==> src/rtl/grex_emu_pkg.sv <==
// ----------------------------------------------------------------------------
// grex_emu_pkg
// Shared types and constants for the GREX temperature front-end emulator.
//   emu_state_t   : responder state (OFF, WARMUP, HOLD, INTEG, DONE)
//   DEF_*         : default WARMUP_CYCLES / NOISE_SEED values
//   LFSR_TAPS     : tap mask for x^8+x^6+x^5+x^4+1 (bits 7,5,4,3)
//   base_target   : count_target with 0 mapped to 1
//   noisy_target  : +/-1 jitter selected by two LFSR bits, clamped to 1..255
// ----------------------------------------------------------------------------
package grex_emu_pkg;

   typedef enum logic [2:0] {OFF, WARMUP, HOLD, INTEG, DONE} emu_state_t;

   localparam int unsigned DEF_WARMUP_CYCLES = 8;
   localparam logic [7:0]  DEF_NOISE_SEED    = 8'hA5;
   localparam logic [7:0]  LFSR_TAPS         = 8'hB8;

   function automatic logic [7:0] base_target(input logic [7:0] ct);
      return (ct == 8'd0) ? 8'd1 : ct;
   endfunction

   function automatic logic [7:0] noisy_target(input logic [7:0] base, input logic [1:0] sel);
      logic [7:0] res;
      res = base;
      case (sel)
         2'b00:   res = (base <= 8'd1) ? 8'd1 : base - 8'd1;
         2'b11:   res = (base == 8'hFF) ? 8'hFF : base + 8'd1;
         default: res = base;
      endcase
      return res;
   endfunction

endpackage

==> src/rtl/grex_sensor_emu_if.sv <==
// ----------------------------------------------------------------------------
// grex_sensor_emu_if
// Controller <-> emulator handshake bundle.
//   master (controller): drives PWRUP_1V8, RESET_1V8, count_target, pulse_div
//   slave  (emulator)  : drives PULSE_1V8, DO_1V8, busy, conversions
// ----------------------------------------------------------------------------
interface grex_sensor_emu_if;

   logic       PWRUP_1V8;
   logic       RESET_1V8;
   logic [7:0] count_target;
   logic [3:0] pulse_div;
   logic       PULSE_1V8;
   logic       DO_1V8;
   logic       busy;
   logic [7:0] conversions;

   modport master (
      output PWRUP_1V8, RESET_1V8, count_target, pulse_div,
      input  PULSE_1V8, DO_1V8, busy, conversions
   );

   modport slave (
      input  PWRUP_1V8, RESET_1V8, count_target, pulse_div,
      output PULSE_1V8, DO_1V8, busy, conversions
   );

endinterface

==> src/rtl/grex_lfsr8.sv <==
// ----------------------------------------------------------------------------
// grex_lfsr8
// 8-bit Fibonacci LFSR (x^8+x^6+x^5+x^4+1), shifts left, advances on step.
//   clk, reset_n : clock, async active-low reset (loads seed)
//   step         : advance one position this edge
//   seed         : reset value (must be non-zero)
//   q            : current register value
// ----------------------------------------------------------------------------
module grex_lfsr8
   import grex_emu_pkg::*;
(
   input  logic       clk,
   input  logic       reset_n,
   input  logic       step,
   input  logic [7:0] seed,
   output logic [7:0] q
);

   logic [7:0] r_q;
   logic       w_fb;

   assign w_fb = ^(r_q & LFSR_TAPS);

   always_ff @(posedge clk or negedge reset_n) begin
      if (!reset_n) begin
         r_q <= seed;
      end else if (step) begin
         r_q <= {r_q[6:0], w_fb};
      end
   end

   assign q = r_q;

endmodule

==> src/rtl/grex_sensor_emu.sv <==
// ----------------------------------------------------------------------------
// grex_sensor_emu
// Digital stand-in for the GREX analog temperature front-end (responder side
// of the PWRUP/RESET -> PULSE/DO handshake).
//   clk      : clock, all logic on posedge
//   reset_n  : async active-low reset
//   io_emu   : grex_sensor_emu_if.slave
//              in : PWRUP_1V8, RESET_1V8, count_target[7:0], pulse_div[3:0]
//              out: PULSE_1V8, DO_1V8, busy, conversions[7:0] (all registered)
// Parameters : WARMUP_CYCLES, NOISE_SEED
// Build macro: GREX_EMU_NOISE_EN adds LFSR jitter of +/-1 to the target.
// ----------------------------------------------------------------------------
module grex_sensor_emu
   import grex_emu_pkg::*;
#(
   parameter int unsigned WARMUP_CYCLES = DEF_WARMUP_CYCLES,
   parameter logic [7:0]  NOISE_SEED    = DEF_NOISE_SEED
) (
   input  logic               clk,
   input  logic               reset_n,
   grex_sensor_emu_if.slave   io_emu
);

   // Last timer value in WARMUP; a zero-length warmup still spends one cycle.
   localparam logic [15:0] WARM_LAST = (WARMUP_CYCLES == 0) ? 16'd0 : 16'(WARMUP_CYCLES - 1);

   emu_state_t r_state, w_state_nxt;
   logic [15:0] r_timer, w_timer_nxt;
   logic [7:0]  r_k, w_k_nxt;
   logic [7:0]  r_tgt, w_tgt_nxt;
   logic [7:0]  r_conv, w_conv_nxt;
   logic        r_pulse, w_pulse_nxt;
   logic        r_do, w_do_nxt;
   logic        r_busy, w_busy_nxt;
   logic        w_integ_entry;
   logic [7:0]  w_entry_tgt;
   logic [7:0]  w_div;
   logic [7:0]  w_rem;

   // Live pulse_div: phase is recomputed from k every cycle.
   assign w_div = {4'd0, io_emu.pulse_div} + 8'd1;
   assign w_rem = r_k % w_div;

`ifdef GREX_EMU_NOISE_EN
   logic [7:0] w_lfsr_q;
   logic       w_unused_lfsr;

   grex_lfsr8 u_lfsr (
      .clk     (clk),
      .reset_n (reset_n),
      .step    (w_integ_entry),
      .seed    (NOISE_SEED),
      .q       (w_lfsr_q)
   );

   assign w_unused_lfsr = ^w_lfsr_q[7:2];
   assign w_entry_tgt   = noisy_target(base_target(io_emu.count_target), w_lfsr_q[1:0]);
`else
   logic w_unused_seed;
   assign w_unused_seed = ^NOISE_SEED;
   assign w_entry_tgt   = base_target(io_emu.count_target);
`endif

   always_ff @(posedge clk or negedge reset_n) begin
      if (!reset_n) begin
         r_state <= OFF;
         r_timer <= '0;
         r_k     <= '0;
         r_tgt   <= 8'd1;
         r_conv  <= '0;
         r_pulse <= 1'b0;
         r_do    <= 1'b0;
         r_busy  <= 1'b0;
      end else begin
         r_state <= w_state_nxt;
         r_timer <= w_timer_nxt;
         r_k     <= w_k_nxt;
         r_tgt   <= w_tgt_nxt;
         r_conv  <= w_conv_nxt;
         r_pulse <= w_pulse_nxt;
         r_do    <= w_do_nxt;
         r_busy  <= w_busy_nxt;
      end
   end

   always_comb begin
      w_state_nxt   = r_state;
      w_timer_nxt   = r_timer;
      w_k_nxt       = r_k;
      w_tgt_nxt     = r_tgt;
      w_conv_nxt    = r_conv;
      w_pulse_nxt   = 1'b0;
      w_do_nxt      = 1'b0;
      w_integ_entry = 1'b0;

      if (!io_emu.PWRUP_1V8) begin
         // Power loss wins from every state; the conversion count survives.
         w_state_nxt = OFF;
         w_timer_nxt = '0;
         w_k_nxt     = '0;
      end else begin
         unique case (r_state)
            OFF: begin
               w_state_nxt = WARMUP;
               w_timer_nxt = '0;
            end
            WARMUP: begin
               if (r_timer >= WARM_LAST) begin
                  if (io_emu.RESET_1V8) begin
                     w_state_nxt = HOLD;
                  end else begin
                     w_integ_entry = 1'b1;
                  end
               end else begin
                  w_timer_nxt = r_timer + 16'd1;
               end
            end
            HOLD: begin
               if (!io_emu.RESET_1V8) begin
                  w_integ_entry = 1'b1;
               end
            end
            INTEG: begin
               // Pulse reports the integration cycle that just ended.
               w_pulse_nxt = (w_rem == {4'd0, io_emu.pulse_div});
               if (io_emu.RESET_1V8) begin
                  w_state_nxt = HOLD;
               end else if (r_k + 8'd1 == r_tgt) begin
                  w_state_nxt = DONE;
                  w_k_nxt     = r_tgt;
                  w_do_nxt    = 1'b1;
               end else begin
                  w_k_nxt = r_k + 8'd1;
               end
            end
            DONE: begin
               if (io_emu.RESET_1V8) begin
                  w_state_nxt = HOLD;
                  w_conv_nxt  = r_conv + 8'd1;
               end else begin
                  w_do_nxt = 1'b1;
               end
            end
            default: begin
               w_state_nxt = OFF;
            end
         endcase
      end

      if (w_integ_entry) begin
         w_state_nxt = INTEG;
         w_k_nxt     = '0;
         w_tgt_nxt   = w_entry_tgt;
      end

      w_busy_nxt = (w_state_nxt == WARMUP) || (w_state_nxt == INTEG);
   end

   assign io_emu.PULSE_1V8   = r_pulse;
   assign io_emu.DO_1V8      = r_do;
   assign io_emu.busy        = r_busy;
   assign io_emu.conversions = r_conv;

endmodule

==> src/flat_wrapper.sv <==
// flat-port wrapper written by rule: the top's interface ports become plain ports
module grex_sensor_emu_flat import grex_emu_pkg::*;
#(
   parameter int unsigned WARMUP_CYCLES = DEF_WARMUP_CYCLES,
   parameter logic [7:0]  NOISE_SEED    = DEF_NOISE_SEED
)
  (clk, reset_n, io_emu_PWRUP_1V8, io_emu_RESET_1V8, io_emu_count_target, io_emu_pulse_div, io_emu_PULSE_1V8, io_emu_DO_1V8, io_emu_busy, io_emu_conversions);
  grex_sensor_emu_if io_emu_i ();
  input  logic clk;
  input  logic reset_n;
  input wire logic [$bits(io_emu_i.PWRUP_1V8)-1:0] io_emu_PWRUP_1V8;
  input wire logic [$bits(io_emu_i.RESET_1V8)-1:0] io_emu_RESET_1V8;
  input wire logic [$bits(io_emu_i.count_target)-1:0] io_emu_count_target;
  input wire logic [$bits(io_emu_i.pulse_div)-1:0] io_emu_pulse_div;
  output wire logic [$bits(io_emu_i.PULSE_1V8)-1:0] io_emu_PULSE_1V8;
  output wire logic [$bits(io_emu_i.DO_1V8)-1:0] io_emu_DO_1V8;
  output wire logic [$bits(io_emu_i.busy)-1:0] io_emu_busy;
  output wire logic [$bits(io_emu_i.conversions)-1:0] io_emu_conversions;
  assign io_emu_i.PWRUP_1V8 = io_emu_PWRUP_1V8;
  assign io_emu_i.RESET_1V8 = io_emu_RESET_1V8;
  assign io_emu_i.count_target = io_emu_count_target;
  assign io_emu_i.pulse_div = io_emu_pulse_div;
  assign io_emu_PULSE_1V8 = io_emu_i.PULSE_1V8;
  assign io_emu_DO_1V8 = io_emu_i.DO_1V8;
  assign io_emu_busy = io_emu_i.busy;
  assign io_emu_conversions = io_emu_i.conversions;
  grex_sensor_emu #(.WARMUP_CYCLES(WARMUP_CYCLES), .NOISE_SEED(NOISE_SEED)) u_core (.clk(clk), .reset_n(reset_n), .io_emu(io_emu_i));
endmodule
==> config.mk <==
export PLATFORM = asap7
export DESIGN_NAME = grex_sensor_emu_flat
export DESIGN_NICKNAME = d
export VERILOG_FILES = /design/src/rtl/grex_emu_pkg.sv /design/src/rtl/grex_sensor_emu_if.sv /design/src/rtl/grex_lfsr8.sv /design/src/rtl/grex_sensor_emu.sv /design/src/flat_wrapper.sv
export SDC_FILE = /design/constraint.sdc
export NUM_CORES = 1
export LEC_CHECK = 0
export BUFFER_PORTS_ARGS = -buffer_cell BUFx2_ASAP7_75t_R
export CAP_MARGIN = 30
export CELL_PAD_IN_SITES_DETAIL_PLACEMENT = 0
export CELL_PAD_IN_SITES_GLOBAL_PLACEMENT = 1
export CORE_MARGIN = 1
export CORE_UTILIZATION = 50
export CORNER = WC
export CTS_CLUSTER_SIZE = 8
export DETAILED_ROUTE_END_ITERATION = 10
export HOLD_SLACK_MARGIN = 15.0
export PLACE_DENSITY_LB_ADDON = 0.1
export SLEW_MARGIN = 20
export SYNTH_ARGS = -nofsm -noshare
export SYNTH_HDL_FRONTEND = slang
export SYNTH_SLANG_ARGS = --single-unit
==> constraint.sdc <==
# times in ps, capacitances in fF
create_clock -name clk -period 2420 [get_ports clk]
set_input_delay 242 -clock clk [delete_from_list [all_inputs] [get_ports clk]]
set_output_delay 242 -clock clk [all_outputs]
set_load 0.5 [all_outputs]
-- Yosys cells after proc, flatten, opt, wreduce, memory -nomap -nowiden
Cells that the tools add are included.
- register bits after elaboration: 46
- input port bits: 16
- logic and storage cells: 58
- add/sub/neg operators: 4
- div/mod/pow operators: 1
- magnitude comparators: 1
- equal/unequal tests: 12
- mux-type cells: 26
- reductions and logical operators: 6
- operators by type and width (kind ; number):
    2-to-1 mux 8 bit ; 6
    2-to-1 mux 16 bit ; 2
    case mux 16 bit (2 select lines) ; 1
    2-to-1 mux 3 bit ; 6
    adder 16 x 1 -> 16 bit, second input constant ; 1
    adder 8 x 1 -> 8 bit, second input constant ; 2
    greater-or-equal comparator 16 x 3 -> 1 bit, second input constant ; 1
    case mux 3 bit (5 select lines) ; 1
    == test 3 x 2 -> 1 bit, second input constant ; 3
    == test 8 x 4 -> 1 bit ; 1
    == test 8 bit ; 1
    logical NOT 8 bit ; 1
    remainder unit 8 x 8 -> 8 bit ; 1
    2-to-1 mux 1 bit ; 8
    == test 3 x 1 -> 1 bit, second input constant ; 2
    != test 3 x 1 -> 1 bit, second input constant ; 2
    adder 4 x 1 -> 5 bit, second input constant ; 1
    case mux 1 bit (2 select lines) ; 2
    AND reduction 2 bit ; 2
    == test 3 bit, second input constant ; 1
    logical NOT 3 bit ; 1
    != test 3 x 2 -> 1 bit, second input constant ; 1
    != test 3 bit, second input constant ; 1
    AND reduction 3 bit ; 1
    logical OR 1 bit ; 1

-- Logic depth before layout (Yosys ltp)
- depth after elaboration: 9
- depth in mapped cells: 36

-- Worst setup path before layout
OpenSTA, ideal clock, no wires.
- path kind: input to register
- from: input port io_emu_pulse_div[1]
- to: register u_core.r_pulse (netlist: u_core.io_emu.PULSE_1V8)
- setup time: 12.9 ps
- data arrival time: 1831.7 ps
- slack: 575.4 ps
- stages: 33
- path buffers: 4
- cell sequence: BUFx6f XOR2x2 INVx1 FAx1 INVx1 OR4x1 AND2x2 AND5x1 AOI22x1 XNOR2x2 INVx1 FAx1 INVx1 XNOR2x2 XNOR2x2 AO21x1 BUFx6f AOI211x1 OA211x2 OR3x1 BUFx2 FAx1 AO31x2 AO221x1 OA211x2 BUFx6f OR3x1 XNOR2x2 FAx1 XNOR2x2 OA211x2 OA211x2 OA221x2
- word-level cells in the longest chain between the ends: 5
- ends and longest elaborated chain (item ; line ; source):
    from (decl) ; flat_wrapper.sv:14 ; input wire logic [$bits(io_emu_i.pulse_div)-1:0] io_emu_pulse_div;
    adder 4 x 1 -> 5 bit ; grex_sensor_emu.sv:41 ; assign w_div = {4'd0, io_emu.pulse_div} + 8'd1;
    remainder unit 8 x 8 -> 8 bit ; grex_sensor_emu.sv:42 ; assign w_rem = r_k % w_div;
    == test 8 x 4 -> 1 bit * ; grex_sensor_emu.sv:125 ; w_pulse_nxt = (w_rem == {4'd0, io_emu.pulse_div});
    2-to-1 mux 1 bit * ; grex_sensor_emu.sv:102 ; unique case (r_state)
    2-to-1 mux 1 bit * ; grex_sensor_emu.sv:96 ; if (!io_emu.PWRUP_1V8) begin
    via u_core.w_pulse_nxt ; grex_sensor_emu.sv:32 ; logic r_pulse, w_pulse_nxt;
    to (signal assigned) ; grex_sensor_emu.sv:80 ; r_pulse <= w_pulse_nxt;
    to (decl) ; grex_sensor_emu.sv:32 ;
The timed path passes the listed nets; every way through them passes the cells marked *.
A chain may end at the register's enable or synchronous reset.

-- Worst setup path in the final report
- from: input port io_emu_pulse_div[0]
- to: register u_core.r_pulse (netlist: u_core.io_emu.PULSE_1V8)
Same word-level chain as after synthesis.

==> flow_summary.ini <==
[status]
outcome = complete, no violations

[synthesis]
synth_cell_types = 47
yosys.area_share.simple_pct = 24.3
synth_area_sq_um = 66.1
syn_avg_cell_area_sq_um = 0.134
synth_seq_cells = 44
netlist_instances = 493
ys.flop_type = DFFASRHQNx1
synth_xor_area_share_pct = 10.4
synth-compound-area-share_pct = 30.1
yosys_warnings = 1
ys_seq_area_share_pct = 25.2
synth_comb_area_leader = compound AO/OA/AOI/OAI gates
synth_fa_ha_area_share_pct = 2.54
async_flop_share_pct = 100

[grt]
grt_pass1_wl_mm = 2.11
gr-total-overflow = 0
track_usage_pct = 8.91
grt_pass1_vias = 4318
grt_max_degree = 33

[final_layout]
final_cell_mix = DFFASRHQNx1, TIEHIx1, INVx1
nets = 562
fill_cells = 714
finish.instance_area_sq_um = 70.3
drive_gt1_share_pct = 34.4
fin_cells = 625
fin_util_pct = 54.2
num_antenna_cells = 0
syn_to_final_growth_pct = 6.44

[floorplanning]
chipWidth_um = 13.5
die_area_sq_um = 182
start_util_pct = 50.9
fp.coreArea_sq_um = 130
pin_count = 27
rows = 42
die_h_um = 13.5

[drt]
wl_mm = 1.32
first_pass_iters = 3
drc = 0
vias = 4683
drt_iter0_markers = 114
ant_nets = 0
vias_per_cell = 7.49
wl_per_cell_um = 2.11

[placed_design]
place_ws_ps = 379
dp.cells = 618
io_buffers = 26
placed_area_sq_um = 69.5
dp_hpwl_mm = 1.01
routabilityCongestion = 0.575

[setup_path]
setup.worst_path.end_class = flip-flop
crit_path_start = io_emu_pulse_div[0]
r2r_cells = 30
r2r_setup_slack_ps = 623
cp_num_cells = 30
startpoint_type = input port
path_delay_family = compound AO/OA/AOI/OAI gates
critPathMaxFanout = 19
crit_end = u_core.io_emu.PULSE_1V8
arrival_ps = 2043
rr_endpoint = u_core.io_emu.PULSE_1V8
cp_num_buf_inv = 5
required_ps = 2497
cp_slowest_cell = FAx1
r2r-start = u_core.r_k[7]
cp_common_cell = XNOR2x2
slowest_delay_ps = 167
criticalPathCategory = input port to flip-flop

[clocking]
clock_latency_ps = 83
clkSlewWorstSetupHoldPaths_ps = 38
cts_buffer_depth = 2
cts_num_sinks = 44
cts_hold_buf = 0
cts_tree = built
cts_root_buf = BUFx4
cts_buffers = 5
postCtsSetupBuffers = 0
cts_resized = 0
h-tree-depth = 2

[timing]
fmax_mhz = 509
setup_viol_count_final = 0
fin_skew_ps = 4.64
hold_slack_ps = 83.3
layout_min_cycle_time_ps = 1965
worst_slew_pin_slew_ps = 243
period_share_pct = 81.2
hold_violations = 0
worst_slack_ps = 455
slew-limit-headroom_pct = 24.2
maxSlewViolCount = 0
tns_ps = 0
rsz0062_at_grt = false

[pwr]
ir_worst_vdd_v = 0.000246
power_leakage_nw = 746
finalPower_mw = 0.0492
p_per_area_nw_per_um2 = 700

[min_path]
hold_class = flip-flop to flip-flop

[run]
maxCapViolCount = 0
==> Yosys cell counts (15+ instances only) <==
| cell | instances | area [sq um] |
|---|---|---|
| OR3x1 | 37 | 3.24 |
| XNOR2x2 | 28 | 4.49 |
| NAND2x1 | 30 | 2.62 |
| BUFx2 | 21 | 1.53 |
| OAI21x1 | 15 | 1.75 |
| NOR2x1 | 23 | 2.01 |
| AOI21x1 | 15 | 1.75 |
| AND2x2 | 20 | 1.75 |
| AO21x1 | 30 | 2.62 |
| AND3x1 | 20 | 1.75 |
| OA21x2 | 27 | 2.76 |
| DFFASRHQNx1 | 44 | 16.7 |
| OA211x2 | 21 | 2.45 |
| INVx1 | 40 | 1.75 |
==> registers in the layout, indices dropped and copies added, names as in the netlist <==
signal and cells:
u_core.r_tgt 8, u_core.r_k 8, u_core.io_emu.DO_1V8 1, u_core.io_emu.busy 1, u_core.io_emu.conversions 8, u_core.io_emu.PULSE_1V8 1, u_core.r_state 1, u_core.r_timer 16
==> where the power goes <==
part / total, mW / internal, mW / switching (mW)
clock network: 0.0101 / 0.00445 / 0.00559
logic: 0.0270 / 0.0123 / 0.0141
registers: 0.0122 / 0.0116 / 0.000556
total: 0.0492 / 0.0283 / 0.0202
==> kinds of logic after synthesis <==
kind of cell / Yosys count
XOR/XNOR: 42
AO/OA/AOI/OAI: 154
adder cells (fa/ha/maj): 10
AND/OR/NAND/NOR: 170
other: 1
buffers and inverters: 72
flip-flops: 44
==> worst min-delay path by stage <==
stage	startpoint	endpoint	cells past startpoint	slack, ps
5_1_grt	u_core.r_tgt[0]	u_core.r_tgt[0]	1	88
4_1_cts	u_core.r_timer[14]	u_core.r_timer[14]	1	84
2_1_floorplan	u_core.r_timer[14]	u_core.r_timer[14]	1	80
3_5_place_dp	u_core.r_timer[14]	u_core.r_timer[14]	1	83
3_3_place_gp	u_core.r_timer[14]	u_core.r_timer[14]	1	84
6_report	u_core.r_timer[14]	u_core.r_timer[14]	1	83
==> final cells by class <==
cell class	count	area [sq um]	share of cell area, %
clock buffer	6	0.714	1.02
clock inverter	1	0.0875	0.124
inverter	41	1.81	2.57
multi-input combinational	376	44.5	63.2
sequential	44	16.7	23.7
tap	84	2.45	3.48
tie	44	1.92	2.74
timing repair buffer	29	2.20	3.13
==> layer usage <==
metal  track usage (%)  wire [um]
M4                1.92         89
M2                21.5        541
M6                   0          0
M3                18.5        671
M5                1.34         15
M7                   0          0
No activity file was read; power rests on OpenSTA's default activity.
